===== src/rtl/vu_vmu_ldq_issue_ctrl.sv =====
// vu_vmu_ldq_issue_ctrl
//
// Load-path sequencer sitting in front of the VMU reorder queue (ROQ).
// Accepts one strided vector-load command at a time, walks the element
// addresses, pairs every D$ load request with a free ROQ tag, and keeps
// count of elements still sitting in the ROQ. Once the whole command has
// been issued and writeback has drained every element, it pulses done.
//
// Ports:
//   clk, reset               clock and synchronous active-high reset
//   cmd_val/cmd_rdy          command handshake
//   cmd_base/stride/vlen     command payload (stride is two's complement)
//   roq_deq_tag_*            free-tag port from the ROQ
//   mem_req_*                D$ load request port
//   wb_data_fire             one element retired from the ROQ this cycle
//   busy                     a command is issuing or draining
//   done                     single-cycle completion pulse

module vu_vmu_ldq_issue_ctrl #(
    parameter int ADDR_SIZE    = 32,
    parameter int VLEN_SIZE    = 9,
    parameter int ROQ_TAG_SIZE = 3
) (
    input  logic                    clk,
    input  logic                    reset,
    input  logic                    cmd_val,
    output logic                    cmd_rdy,
    input  logic [ADDR_SIZE-1:0]    cmd_base,
    input  logic [ADDR_SIZE-1:0]    cmd_stride,
    input  logic [VLEN_SIZE-1:0]    cmd_vlen,
    input  logic [ROQ_TAG_SIZE-1:0] roq_deq_tag_bits,
    input  logic                    roq_deq_tag_val,
    output logic                    roq_deq_tag_rdy,
    output logic                    mem_req_val,
    input  logic                    mem_req_rdy,
    output logic [ADDR_SIZE-1:0]    mem_req_addr,
    output logic [ROQ_TAG_SIZE-1:0] mem_req_tag,
    input  logic                    wb_data_fire,
    output logic                    busy,
    output logic                    done
);

    typedef enum logic [1:0] {
        IDLE  = 2'd0,
        ISSUE = 2'd1,
        DRAIN = 2'd2
    } state_e;

    state_e                 state_q, state_d;
    logic [ADDR_SIZE-1:0]   addr_q, addr_d;
    logic [ADDR_SIZE-1:0]   stride_q, stride_d;
    logic [VLEN_SIZE-1:0]   remain_q, remain_d;
    logic [VLEN_SIZE-1:0]   outstanding_q, outstanding_d;
    logic                   done_q, done_d;

    logic                   cmd_fire;
    logic                   req_fire;
    logic                   in_issue;

    // Handshake outputs. Everything is forced low while reset is held,
    // since a synchronous reset leaves the old state visible until the edge.
    always_comb begin
        in_issue        = (state_q == ISSUE) && !reset;
        cmd_rdy         = (state_q == IDLE) && !reset;
        busy            = (state_q != IDLE) && !reset;
        done            = done_q && !reset;
        mem_req_val     = in_issue && roq_deq_tag_val;
        roq_deq_tag_rdy = in_issue && mem_req_rdy;
        mem_req_addr    = addr_q;
        mem_req_tag     = roq_deq_tag_bits;
        cmd_fire        = cmd_val && cmd_rdy;
        // Tag dequeue and D$ acceptance must happen together, so a request
        // only counts when both sides are ready in the same cycle.
        req_fire        = in_issue && roq_deq_tag_val && mem_req_rdy;
    end

    // Next-state logic for the command sequencer.
    always_comb begin
        state_d  = state_q;
        addr_d   = addr_q;
        stride_d = stride_q;
        remain_d = remain_q;
        done_d   = 1'b0;

        unique case (state_q)
            IDLE: begin
                if (cmd_fire) begin
                    addr_d   = cmd_base;
                    stride_d = cmd_stride;
                    remain_d = cmd_vlen;
                    // An empty command completes without ever leaving IDLE.
                    if (cmd_vlen == '0) begin
                        done_d = 1'b1;
                    end else begin
                        state_d = ISSUE;
                    end
                end
            end
            ISSUE: begin
                if (req_fire) begin
                    addr_d   = addr_q + stride_q;
                    remain_d = remain_q - VLEN_SIZE'(1);
                    if (remain_q == VLEN_SIZE'(1)) begin
                        state_d = DRAIN;
                    end
                end
            end
            DRAIN: begin
                if (outstanding_q == '0) begin
                    state_d = IDLE;
                    done_d  = 1'b1;
                end
            end
            default: begin
                state_d = IDLE;
            end
        endcase
    end

    // Outstanding-element counter, independent of the sequencer state so
    // early writebacks during ISSUE are accounted for. A retire seen with
    // nothing outstanding is a protocol error and is simply ignored.
    always_comb begin
        outstanding_d = outstanding_q;
        unique case ({req_fire, wb_data_fire})
            2'b10: outstanding_d = outstanding_q + VLEN_SIZE'(1);
            2'b01: begin
                if (outstanding_q != '0) begin
                    outstanding_d = outstanding_q - VLEN_SIZE'(1);
                end
            end
            default: outstanding_d = outstanding_q;
        endcase
    end

    // State registers. Reset abandons any command in flight, including a
    // pending done pulse.
    always_ff @(posedge clk) begin
        if (reset) begin
            state_q       <= IDLE;
            addr_q        <= '0;
            stride_q      <= '0;
            remain_q      <= '0;
            outstanding_q <= '0;
            done_q        <= 1'b0;
        end else begin
            state_q       <= state_d;
            addr_q        <= addr_d;
            stride_q      <= stride_d;
            remain_q      <= remain_d;
            outstanding_q <= outstanding_d;
            done_q        <= done_d;
        end
    end

endmodule

===== config.mk =====
export PLATFORM = ihp-sg13g2
export DESIGN_NAME = vu_vmu_ldq_issue_ctrl
export DESIGN_NICKNAME = d
export VERILOG_FILES = /design/src/rtl/vu_vmu_ldq_issue_ctrl.sv
export SDC_FILE = /design/constraint.sdc
export NUM_CORES = 1
export LEC_CHECK = 0
export ABC_AREA = 1
export BUFFER_PORTS_ARGS = -buffer_cell sg13g2_buf_4
export CORE_ASPECT_RATIO = 1.75
export CORE_MARGIN = 20
export CORE_UTILIZATION = 46
export CTS_CLUSTER_DIAMETER = 30
export CTS_CLUSTER_SIZE = 8
export DETAILED_ROUTE_END_ITERATION = 10
export HOLD_SLACK_MARGIN = 0.08
export PLACE_DENSITY = 0.77
export REMOVE_ABC_BUFFERS = 1
export SYNTH_ARGS = -nofsm -noshare
export SYNTH_HDL_FRONTEND = slang
export SYNTH_SLANG_ARGS = --single-unit

===== constraint.sdc =====
create_clock -name clk -period 3.4 [get_ports clk]
set_input_delay 0.85 -clock clk [delete_from_list [all_inputs] [get_ports clk]]
set_output_delay 0.85 -clock clk [all_outputs]
set_load 0.01 [all_outputs]

### Word level (Yosys, flattened, before mapping)

Index checks and enable logic that the tools add are counted.

| word-level totals | value |
|---|---|
| register bits | 85 |
| output and inout bits | 40 |
| word-level logic and storage cells | 59 |
| bits of input ports | 82 |

| cells by class | value |
|---|---|
| reductions and logical operators | 20 |
| mux-type cells | 18 |
| eq/ne operators | 11 |
| add/sub/neg operators | 4 |

Operators with widths:

| kind | number |
|---|---|
| 32-bit two-way mux | 2 |
| 32-bit case mux with 2 select lines | 1 |
| 9-bit case mux with 2 select lines | 2 |
| 32-bit adder | 1 |
| 9-bit two-way mux | 3 |
| 9-bit logical NOT | 2 |
| 9-bit by 1-bit subtractor with 9-bit output, second input constant | 2 |
| 2-bit two-way mux | 5 |
| 2-bit != test, second input constant | 5 |
| 9-bit by 1-bit adder with 9-bit output, second input constant | 1 |
| 9-bit by 1-bit == test with 1-bit output, second input constant | 1 |
| 9-bit nonzero test | 1 |
| 1-bit logical AND | 8 |
| 2-bit case mux with 3 select lines | 1 |
| 2-bit nonzero test | 3 |
| 5-bit AND reduction | 1 |
| 2-bit by 1-bit == test with 1-bit output, second input constant | 2 |
| 2-bit == test, second input constant | 2 |
| 2-bit AND reduction | 2 |
| 1-bit two-way mux | 3 |
| 3-bit AND reduction | 1 |
| 2-bit logical NOT | 1 |
| 2-bit by 1-bit != test with 1-bit output, second input constant | 1 |
| 1-bit case mux with 2 select lines | 1 |
| 1-bit logical NOT | 1 |

### Depth between registers and ports, before layout

Gate-level depths: netlist of the first run.

| logic depth | value |
|---|---|
| depth in word-level cells | 7 |
| mapped depth | 35 |
| mapped depth without buffers | 35 |

### Worst setup path after synthesis of the first run

OpenSTA, ideal clock, no wires.

| path | value |
|---|---|
| path kind | input -> register |
| start point | in reset |
| end point | reg outstanding_q[7] |
| library setup time | 0.126 ns |
| data arrival time | 2.402 ns |
| buffers on the path | 2 |
| required time | 3.274 ns |
| path slack | 0.872 ns |
| stages on the path | 18 |
| path through | buf_8 -> inv_1 -> and3_1 -> nand2_1 -> nand2_1 -> buf_1 -> inv_1 -> nand2_1 -> nand2_1 -> nand2_1 -> inv_1 -> o21ai_1 -> a21oi_1 -> nand2_1 -> nand2_1 -> o21ai_1 -> xnor2_1 -> a21oi_1 |

| between the ends | value |
|---|---|
| cells in the longest elaborated chain, start to end | 7 |
| elaborated cells between the ends (all ways) | 10 |
| classes of those cells | 3 x eq/ne; 1 x mux; 6 x reduce/logical |

Ends and longest elaborated chain:

| what | line | source |
|---|---|---|
| start: declaration | 25 | `input logic reset,` |
| 1-bit logical NOT | 63 | `in_issue = (state_q == ISSUE) && !reset;` |
| 1-bit logical AND | 63 |  |
| 1-bit logical AND (2 in a row) | 74 | `req_fire = in_issue && roq_deq_tag_val && mem_req_rdy;` |
| 2-bit by 1-bit == test with 1-bit output or 2-bit == test (tied branches) | 125 | `unique case ({req_fire, wb_data_fire})` |
| 2-bit != test (no line) or 2-bit nonzero test (tied branches) | - |  |
| 2-bit AND reduction (no line) | - |  |
| end signal: assignment | 151 | `outstanding_q <= outstanding_d;` |
| end: declaration | 53 | `logic [VLEN_SIZE-1:0] outstanding_q, outstanding_d;` |

Parallel ways exist; a longest one is shown, timed or not.
A chain may end at the register's enable or synchronous reset.

### Final worst setup path of the first run

| path | value |
|---|---|
| start point | reg addr_q[0] (netlist: mem_req_addr[0]) |
| end point | reg addr_q[31] (netlist: mem_req_addr[31]) |

| between the ends | value |
|---|---|
| cells in the longest elaborated chain, start to end | 3 |

Ends and longest elaborated chain:

| what | line | source |
|---|---|---|
| start: declaration | 50 | `logic [ADDR_SIZE-1:0] addr_q, addr_d;` |
| start signal: assignment | 148 | `addr_q <= addr_d;` |
| 32-bit adder | 101 | `addr_d = addr_q + stride_q;` |
| 32-bit two-way mux | 100 | `if (req_fire) begin` |
| 32-bit case mux with 2 select lines | 85 | `unique case (state_q)` |

Every way passes these cells. The select of a mux whose other input is x is not followed.

==> metrics.md, run 1 <==
| Metric | Value |
|---|---|
| Residual DRC | `0` |
| Psw | `0.620 mW` |
| Worst setup EP type | `flip-flop` |
| CTS Buf Count | `17` |
| Area delta synth->final | `30.4%` |
| Worst-skew pair later-pin latency | `300 ps` |
| Register Area | `4160 sq um` |
| # rows | `51` |
| Most instantiated cells after synthesis | `o21ai_1, nand2_1, inv_1` |
| RSZ-0062 raised after global routing | `no` |
| # fillers | `1201` |
| Gr usage total | `8.53%` |
| Synthesized area per cell | `13.1 sq um` |
| Largest net degree at the start of global routing | `17` |
| Slew HR | `89.3%` |
| Failing checks | `fanout limit` |
| Die area | `35900 sq um` |
| Final WS setup | `584 ps` |
| Core area | `21600 sq um` |
| Die height | `236 um` |
| Sequential element share of the synthesized area | `41.2%` |
| Top-count cell post-synth | `o21ai_1` |
| Logic pwr share | `14.0%` |
| Crit Path Class | `reg2reg` |
| R2R depth | `35` |
| Max-fanout violation count | `1` |
| Pre-CTS WS | `563 ps` |
| Hold depth | `2` |
| Crit-path max FO | `4` |
| Metal4 wire length | `742 um` |
| P_leak | `601 nW` |
| Outcome | `complete, but fails checks` |
| Synth Instances | `768` |
| Final min period | `2820 ps` |
| Flops & latches, synth | `85` |
| Reg2Reg Setup Slack | `580 ps` |
| Worst EP required | `3570 ps` |
| Multi-input gate area | `5050 sq um` |
| Post-CTS Setup Bufs | `0` |
| Yosys warns | `1` |
| Switching Share | `20.8%` |
| Clk Tree Root Cell | `buf_8` |
| Critical R2R Launch | `mem_req_addr[0]` |
| Final wirelength | `22200 um` |
| Initial antenna violation count | `0` |
| Via/cell ratio | `5.46` |
| Vias in the first global route | `5318` |
| HP Class | `reg2reg` |
| Metal3 Wirelength | `9280 um` |
| Antenna Violating Nets Remaining | `0` |
| Top_reg_cell synth | `dfrbpq_1` |
| Power, Total | `2.98 mW` |
| Int Pwr | `2.36 mW` |
| Layout Nets | `1079` |
| Tapcells | `0` |
| First-pass GRT wire length | `34300 um` |
| I/O pin count | `122` |
| Final hold slack | `303 ps` |
| Wl on Metal2 | `12200 um` |
| Max-slew violations | `0` |
| Cell taking the most area after synthesis | `dfrbpq_1` |
| Post-CTS Resized | `0` |
| Routability cong. | `0.547` |
| Area share of the largest cell type after synthesis | `41.2%` |
| Crit-path max cell delay | `220 ps` |
| Clk buf depth | `2` |
| Tcrit/Tclk final | `82.8%` |
| Share of cells above drive strength 1 | `16.9%` |
| CTS Sinks | `85` |
| Hold buffer count at cts | `0` |
| Final setup vio count | `0` |
| Htree depth | `4` |
| # diodes | `0` |
| IO buf count | `115` |
| Worst-margin pin slew | `269 ps` |
| CTS tree | `done` |
| Initial core utilization | `46.8%` |
| 1st-iter DRT viols | `307` |
| Clock-pin slew of the registers on the worst-case setup and hold paths | `30 ps` |
| Chip width | `152 um` |
| Detailed placer's ending HPWL | `18100 um` |
| Max-Cap Viols | `0` |
| Fmax | `0.355 GHz` |
| Critical Path Source Type | `flip-flop` |
| Slowest cell on crit path | `dfrbpq_1` |
| Detailed Routing Iterations Pass 1 | `5` |
| Drt wl/cell | `22.1 um` |
| GR Overflow Total | `0` |
| Maximum vdd drop | `5.37 mV` |
| Vias | `5494` |
| Post-synthesis cell area | `10100 sq um` |
| Pwr/cell area | `226 nW/um^2` |
| FF-to-FF End | `mem_req_addr[31]` |
| Sequential Power Share | `50.6%` |
| Most frequent CP cell | `nand2_2` |
| Clk pwr share | `35.4%` |
| Netlist cell types | `31` |
| Worst Hold End | `remain_q[8]` |
| Final-report hold violation count | `0` |
| Fin Clk Skew | `5.88 ps` |
| Worst Hold Launch | `remain_q[8]` |
| CP arrival | `2990 ps` |
| Area contributors post-synth | `dfrbpq_1, o21ai_1, nand2_1, a21oi_1, inv_1` |
cells in the final DEF, fill, tap and decap left out, drive strengths merged:
cell / netlist / final
nand4: 4 / 4
or3: 1 / 1
nor2b: 13 / 13
nand2: 142 / 142
a221oi: 3 / 3
and2: 1 / 1
and3: 2 / 2
inv: 91 / 102
nand2b: 17 / 17
a21oi: 90 / 90
a22oi: 1 / 1
nor3: 8 / 8
xor2: 9 / 9
xnor2: 18 / 18
o21ai: 119 / 119
dfrbpq: 85 / 85
a21o: 15 / 15
buf: 38 / 182
nand3: 50 / 50
or2: 12 / 12
nor4: 3 / 3
nor2: 44 / 44
tiehi: 1 / 85
per-stage QoR:
stage / TNS, ps / std cells / utilization [%] / instance area (sq um)
floorplan: -28360 / 813 / - / 10300
global placement: 0 / 978 / 57.3 / 12400
finish: 0 / 1006 / 61.1 / 13200
CTS: 0 / 1006 / 61.1 / 13200
global route: 0 / 1006 / 61.1 / 13200
detailed placement: 0 / 978 / 57.3 / 12400
power by group through the flow:
stage	sequential, mW	clock [mW]	combinational (mW)
floorplan	1.51	0	0.250
global placement	1.52	0	0.407
detailed placement	1.52	0	0.412
CTS	1.51	1.07	0.415
global route	1.52	1.11	0.463
finish	1.51	1.06	0.416
worst max-delay path, delay by kind of cell (launching register included):
family | cells | cell delay [ps]
and+or+nand+nor | 33 | 2250
AOI/OAI and AO/OA | 2 | 240
DFF | 1 | 220
final cells by class:
class	instances	area share, %
Clock buffer	17	5.69
Clock inverter	11	0.455
Inverter	91	3.76
Multi-Input combinational cell	552	38.4
Sequential cell	85	31.6
Tie cell	85	4.68
Timing Repair Buffer	165	15.4
worst max path at each step:
stage	start	endpoint	slack, ps	depth (start not counted)
after global routing	mem_req_addr[0]	mem_req_addr[31]	200	35
after floorplan	reset	remain_q[5]	-860	9
after detailed placement	mem_req_addr[0]	mem_req_addr[31]	560	35
after global placement	mem_req_addr[0]	mem_req_addr[31]	620	35
final	mem_req_addr[0]	mem_req_addr[31]	580	35
after CTS	mem_req_addr[0]	mem_req_addr[31]	530	35
routing by layer:
metal | GRT usage, % | vias to the layer above | share of wire [%]
Metal1 | - | 2966 | -
Metal2 | 22.9 | 2410 | 55
Metal3 | 12.5 | 118 | 42
Metal4 | 0.0520 | 0 | 3.3
Metal5 | 0 | - | 0
registers in the layout, summed over array words and instances, names as in the netlist:
signal	flops
done_q	1
mem_req_addr	32
outstanding_q	9
remain_q	9
state_q	2
stride_q	32
kinds of logic (layout without fill, tap and decap cells):
| logic type | count (synthesis) | in the layout | synth area share [%] |
|---|---|---|---|
| AND/OR/NAND/NOR | 297 | 297 | 24.8 |
| AO/OA/AOI/OAI | 228 | 228 | 21.3 |
| buffers and inverters | 130 | 284 | 8.66 |
| flip-flops | 85 | 85 | 41.2 |
| XOR/XNOR | 27 | 27 | 3.88 |
| other | 1 | 85 | 0.0719 |
Note: power is estimated with default switching activity, not from simulation.
==> run 2, diff against run 1 <==
--- a/config.mk
+++ b/config.mk
@@ -14,7 +14,7 @@
 export CTS_CLUSTER_SIZE = 8
 export DETAILED_ROUTE_END_ITERATION = 10
 export HOLD_SLACK_MARGIN = 0.08
-export PLACE_DENSITY = 0.77
+export PLACE_DENSITY = 0.8
 export REMOVE_ABC_BUFFERS = 1
 export SYNTH_ARGS = -nofsm -noshare
 export SYNTH_HDL_FRONTEND = slang
==> constraint.sdc (replaced) <==
create_clock -name clk -period 2.32 [get_ports clk]
set_input_delay 0.58 -clock clk [delete_from_list [all_inputs] [get_ports clk]]
set_output_delay 0.58 -clock clk [all_outputs]
set_load 0.01 [all_outputs]
==> run 2 against run 1 <==
Against the previous run: the run ends with fanout limit, setup timing unresolved; first-iteration DRC count rose by 11%; clock skew rose by 2.8 ps; non-clock buffer count rose by 100; largest power group unchanged; flip-flop and latch count did not move; combinational power rose by 60%; worst setup slack got worse by 1000 ps; hold slack barely moved; critical path depth rose by 1.
==> metrics.md, run 2 (synthesis gave the netlist of run 1 again) <==
| Metric | Value |
|---|---|
| Most frequent CP cell | `nand2_2` |
| Failing checks | `fanout limit, setup timing` |
| Psw | `0.915 mW` |
| Share of cells above drive strength 1 | `17.7%` |
| Clock-pin slew of the registers on the worst-case setup and hold paths | `30 ps` |
| Chip width | `152 um` |
| Final-report hold violation count | `0` |
| # rows | `51` |
| Max-Cap Viols | `0` |
| Antenna Violating Nets Remaining | `0` |
| Critical Path Source Type | `flip-flop` |
| Metal4 wire length | `1390 um` |
| Vias in the first global route | `5811` |
| Detailed placer's ending HPWL | `18400 um` |
| Layout Nets | `1179` |
| Crit Path Class | `reg2reg` |
| GR Overflow Total | `0` |
| Switching Share | `20.8%` |
| Sequential Power Share | `50.1%` |
| Most common cell after layout, fill and taps aside | `buf_1` |
| Pwr/cell area | `314 nW/um^2` |
| Area delta synth->final | `38.9%` |
| Final hold slack | `304 ps` |
| Most frequent cells in the layout | `buf_1, o21ai_1, buf_4` |
| Clk Tree Root Cell | `buf_8` |
| Clk pwr share | `34.8%` |
| First-pass GRT wire length | `37400 um` |
| Fmax | `0.362 GHz` |
| 1st-iter DRT viols | `340` |
| # diodes | `0` |
| Worst-margin pin slew | `334 ps` |
| Gr usage total | `9.26%` |
| CP top delay family | `simple AND/OR/NAND/NOR gates` |
| CP arrival | `2930 ps` |
| Int Pwr | `3.49 mW` |
| Tcrit/Tclk final | `119%` |
| RSZ-0062 raised after global routing | `yes` |
| Logic pwr share | `15.1%` |
| Metal3 Wirelength | `9380 um` |
| CTS tree | `done` |
| Vias | `5964` |
| Slew HR | `86.7%` |
| Hold buffer count at cts | `0` |
| Largest net degree at the start of global routing | `17` |
| Core area | `21600 sq um` |
| Final Core Density | `65.1%` |
| Residual DRC | `0` |
| Worst-skew pair later-pin latency | `300 ps` |
| Final wirelength | `24100 um` |
| Clk buf depth | `2` |
| Crit-path max cell delay | `190 ps` |
| Max-slew violations | `0` |
| Outcome | `complete, but fails checks` |
| I/O pin count | `122` |
| Final min period | `2760 ps` |
| Initial antenna violation count | `0` |
| Tapcells | `0` |
| DP Area | `12800 sq um` |
| Final setup vio count | `12` |
| Detailed Routing Iterations Pass 1 | `4` |
| Htree depth | `4` |
| Maximum vdd drop | `6.53 mV` |
| Setup TNS | `-3390 ps` |
| Final WS setup | `-442 ps` |
| CTS Buf Count | `17` |
| Crit-path max FO | `3` |
| Worst setup EP type | `flip-flop` |
| Routability cong. | `0.556` |
| Wl on Metal2 | `13200 um` |
| CTS Sinks | `85` |
| Fin area | `14000 sq um` |
| Number of buffers and inverters on the critical path | `2` |
| Max-fanout violation count | `1` |
| IO buf count | `115` |
| Worst EP required | `2480 ps` |
| P_leak | `563 nW` |
| Die height | `236 um` |
| HP Class | `reg2reg` |
| Via/cell ratio | `5.39` |
| Die area | `35900 sq um` |
| Slowest cell on crit path | `dfrbpq_2` |
| Fin Clk Skew | `8.73 ps` |
| Initial core utilization | `46.8%` |
| Drt wl/cell | `21.8 um` |
| Power, Total | `4.40 mW` |
## run 2: cell count changes in the layout (fill, tap and decap cells not counted)
cell / before / now
buf_4: 115 / 116
nand2_2: 32 / 37
a21oi_2: 2 / 9
a21oi_1: 88 / 81
buf_1: 50 / 138
dfrbpq_1: 85 / 83
nand2_1: 110 / 105
dfrbpq_2: 0 / 2
buf_8: 1 / 4
buf_2: 0 / 8
## run 2: worst paths after layout
kind	startpoint	endpoint	slack (ps)	cells after the start
worst max-delay path	stride_q[0]	mem_req_addr[31]	-440	36
worst min-delay path	stride_q[6]	stride_q[6]	300	2
worst max register to register	stride_q[0]	mem_req_addr[31]	-440	36
worst min register to register	stride_q[6]	stride_q[6]	300	2
## run 2: repair_timing
item                       CTS  global route
resized for setup            7            15
setup buffers               66            14
setup endpoints to repair    9            19
pin swaps                    2            14
## run 2: power by group through the flow
stage                     clock network, mW  logic [mW]  registers (mW)
after global placement                    0       0.622            2.22
after global routing                   1.61       0.737            2.22
after floorplan                           0       0.366            2.21
after CTS                              1.55       0.653            2.21
final                                  1.53       0.664            2.21
after detailed placement                  0       0.633            2.22
## run 2: layer usage
layer | GRT usage, % | share of wire, % | vias to the layer above
Metal5 | 0 | 0.20 | -
Metal4 | 0.624 | 5.8 | 2
Metal1 | - | - | 3171
Metal3 | 12.7 | 39 | 226
Metal2 | 25.5 | 55 | 2565
## run 2: stage by stage
step	worst slack, ps	std cells
final	-442	1106
after floorplan	-1670	813
after global routing	-705	1106
after CTS	-264	1127
after detailed placement	-287	1033
after global placement	-238	1033
## run 2: final cells by class
| type | instances | area (sq um) |
|---|---|---|
| fillers | 1133 | 7530 |
| multi-input cells | 552 | 5110 |
| flip-flops and latches | 85 | 4170 |
| repair buffers | 265 | 2830 |
| clock buffers | 17 | 749 |
| tie cells | 85 | 617 |
| inverters | 91 | 495 |
| clock inverters | 11 | 59.9 |
## run 2: worst min-delay path, cell delays in order (launching register included)
cell and delay, ps:
dfrbpq_1 170, inv_1 40, a21oi_1 50
==> run 3, diff against run 2 <==
--- a/config.mk
+++ b/config.mk
@@ -14,7 +14,7 @@
 export CTS_CLUSTER_SIZE = 8
 export DETAILED_ROUTE_END_ITERATION = 10
 export HOLD_SLACK_MARGIN = 0.08
-export PLACE_DENSITY = 0.8
+export PLACE_DENSITY = 0.77
 export REMOVE_ABC_BUFFERS = 1
 export SYNTH_ARGS = -nofsm -noshare
 export SYNTH_HDL_FRONTEND = slang
==> constraint.sdc (replaced) <==
create_clock -name clk -period 2.7 [get_ports clk]
set_input_delay 0.675 -clock clk [delete_from_list [all_inputs] [get_ports clk]]
set_output_delay 0.675 -clock clk [all_outputs]
set_load 0.01 [all_outputs]
==> run 3 against run 2 <==
Against the previous run: the flow still finishes with violations (fanout limit, setup timing); register-to-register slack better by 250 ps; flip-flop and latch count unchanged; non-clock buffer count up 35; largest power group unchanged.
==> metrics.md, run 3 (synthesis gave the netlist of run 1 again) <==
| Metric | Value |
|---|---|
| Slowest cell on crit path | `o21ai_1` |
| Worst-margin pin slew | `410 ps` |
| Area delta synth->final | `41.1%` |
| Via/cell ratio | `5.49` |
| HP Class | `reg2reg` |
| Fin area | `14300 sq um` |
| Die height | `236 um` |
| Max-fanout violation count | `1` |
| Layout Nets | `1214` |
| # fillers | `1136` |
| Max-Cap Viols | `0` |
| Die area | `35900 sq um` |
| Critical R2R Launch | `mem_req_addr[0]` |
| Max-slew violations | `0` |
| 1st-iter DRT viols | `442` |
| Vias | `6266` |
| Pre-CTS WS | `-52.5 ps` |
| Metal3 Wirelength | `9800 um` |
| Worst-skew pair later-pin latency | `300 ps` |
| Detailed Routing Iterations Pass 1 | `4` |
| Worst setup EP type | `flip-flop` |
| Routability cong. | `0.544` |
| Final-report hold violation count | `0` |
| RSZ-0062 raised after global routing | `yes` |
| Critical Path Source Type | `flip-flop` |
| Metal4 wire length | `1630 um` |
| I/O pin count | `122` |
| DP Area | `12400 sq um` |
| Failing checks | `fanout limit, setup timing` |
| Largest net degree at the start of global routing | `17` |
| First-pass GRT wire length | `39300 um` |
| Worst Hold Launch | `remain_q[8]` |
| Drt wl/cell | `22.2 um` |
| Final min period | `2890 ps` |
| Antenna Violating Nets Remaining | `0` |
| Crit-path max cell delay | `190 ps` |
| Worst setup startpoint | `mem_req_addr[0]` |
| Final hold slack | `307 ps` |
| Vias in the first global route | `6045` |
| IO buf count | `115` |
| Worst EP required | `2870 ps` |
| Slew HR | `83.6%` |
| P_leak | `548 nW` |
| Most frequent cells in the layout | `buf_1, o21ai_1, buf_4` |
| Maximum vdd drop | `5.20 mV` |
| CTS Sinks | `85` |
| CTS tree | `done` |
| Detailed placer's ending HPWL | `17900 um` |
| Wl on Metal2 | `13900 um` |
| Tcrit/Tclk final | `107%` |
| GR Overflow Total | `0` |
| Clk buf depth | `2` |
| Final WS setup | `-188 ps` |
| CP arrival | `3060 ps` |
| Htree depth | `4` |
| Fmax | `0.346 GHz` |
| Crit Path Class | `reg2reg` |
| Most frequent CP cell | `buf_1` |
| Share of cells above drive strength 1 | `16.9%` |
| Power, Total | `3.79 mW` |
| # rows | `51` |
| Final wirelength | `25300 um` |
| # diodes | `0` |
| Core area | `21600 sq um` |
| Residual DRC | `0` |
| Initial antenna violation count | `0` |
| Final setup vio count | `8` |
| Pwr/cell area | `266 nW/um^2` |
| Outcome | `complete, but fails checks` |
| Most common cell after layout, fill and taps aside | `buf_1` |
| Hold buffer count at cts | `0` |
| Chip width | `152 um` |
| Clk Tree Root Cell | `buf_8` |
| Fin Clk Skew | `9.77 ps` |
| Initial core utilization | `46.8%` |
| Clock-pin slew of the registers on the worst-case setup and hold paths | `30 ps` |
| Tapcells | `0` |
| CTS Buf Count | `17` |
| Crit-path max FO | `3` |
| Gr usage total | `9.66%` |
[run 3: area by class of cell]
class                   instances  area [sq um]  area share [%]
clock inverters                11          59.9           0.420
inverters                      91           495            3.48
clock buffers                  17           749            5.26
tie cells                      85           617            4.33
flip-flops and latches         85          4170            29.2
multi-input cells             552          5110            35.9
repair buffers                300          3050            21.4
[run 3: through the flow]
stage / setup TNS, ps / instances / utilization (%)
6_report: -671 / 1141 / 66.1
2_1_floorplan: -57640 / 813 / -
4_1_cts: 0 / 1126 / 65.2
3_3_place_gp: 0 / 983 / 57.5
3_5_place_dp: -110 / 983 / 57.5
5_1_grt: -2780 / 1141 / 66.1
[run 3: path summary, 6_finish.rpt]
check               endpoint  slack, ps  cells past startpoint
max reg2reg  mem_req_addr[2]       -190                     34
max          mem_req_addr[2]       -190                     34
min              remain_q[8]        310                      2
min reg2reg      remain_q[8]        310                      2
[run 3: power by group]
part	switching, mW	internal, mW	total, mW
Sequential	0.0613	1.84	1.90
Clock	0.425	0.898	1.32
Combinational	0.315	0.256	0.571
[run 3: critical path: cells and delay by family, from the launching register on]
| family | cells | cell delay [ps] |
|---|---|---|
| buffers and inverters | 29 | 2120 |
| AOI/OAI and AO/OA | 4 | 380 |
| DFF | 1 | 180 |
| and+or+nand+nor | 1 | 60 |
[run 3: metal layers]
metal   global-route usage [%]  share of wire, %  up-vias
Metal5                       0             0.016        -
Metal4                    1.34               6.5        2
Metal3                    12.9                39      261
Metal2                    26.3                55     2758
Metal1                       -                 -     3245
[run 3: repair_timing]
item	CTS	global route
setup buffers	115	59
cloned	0	0
pin swaps	7	16
endpoints found under the setup margin	3	14
resized for setup	2	23
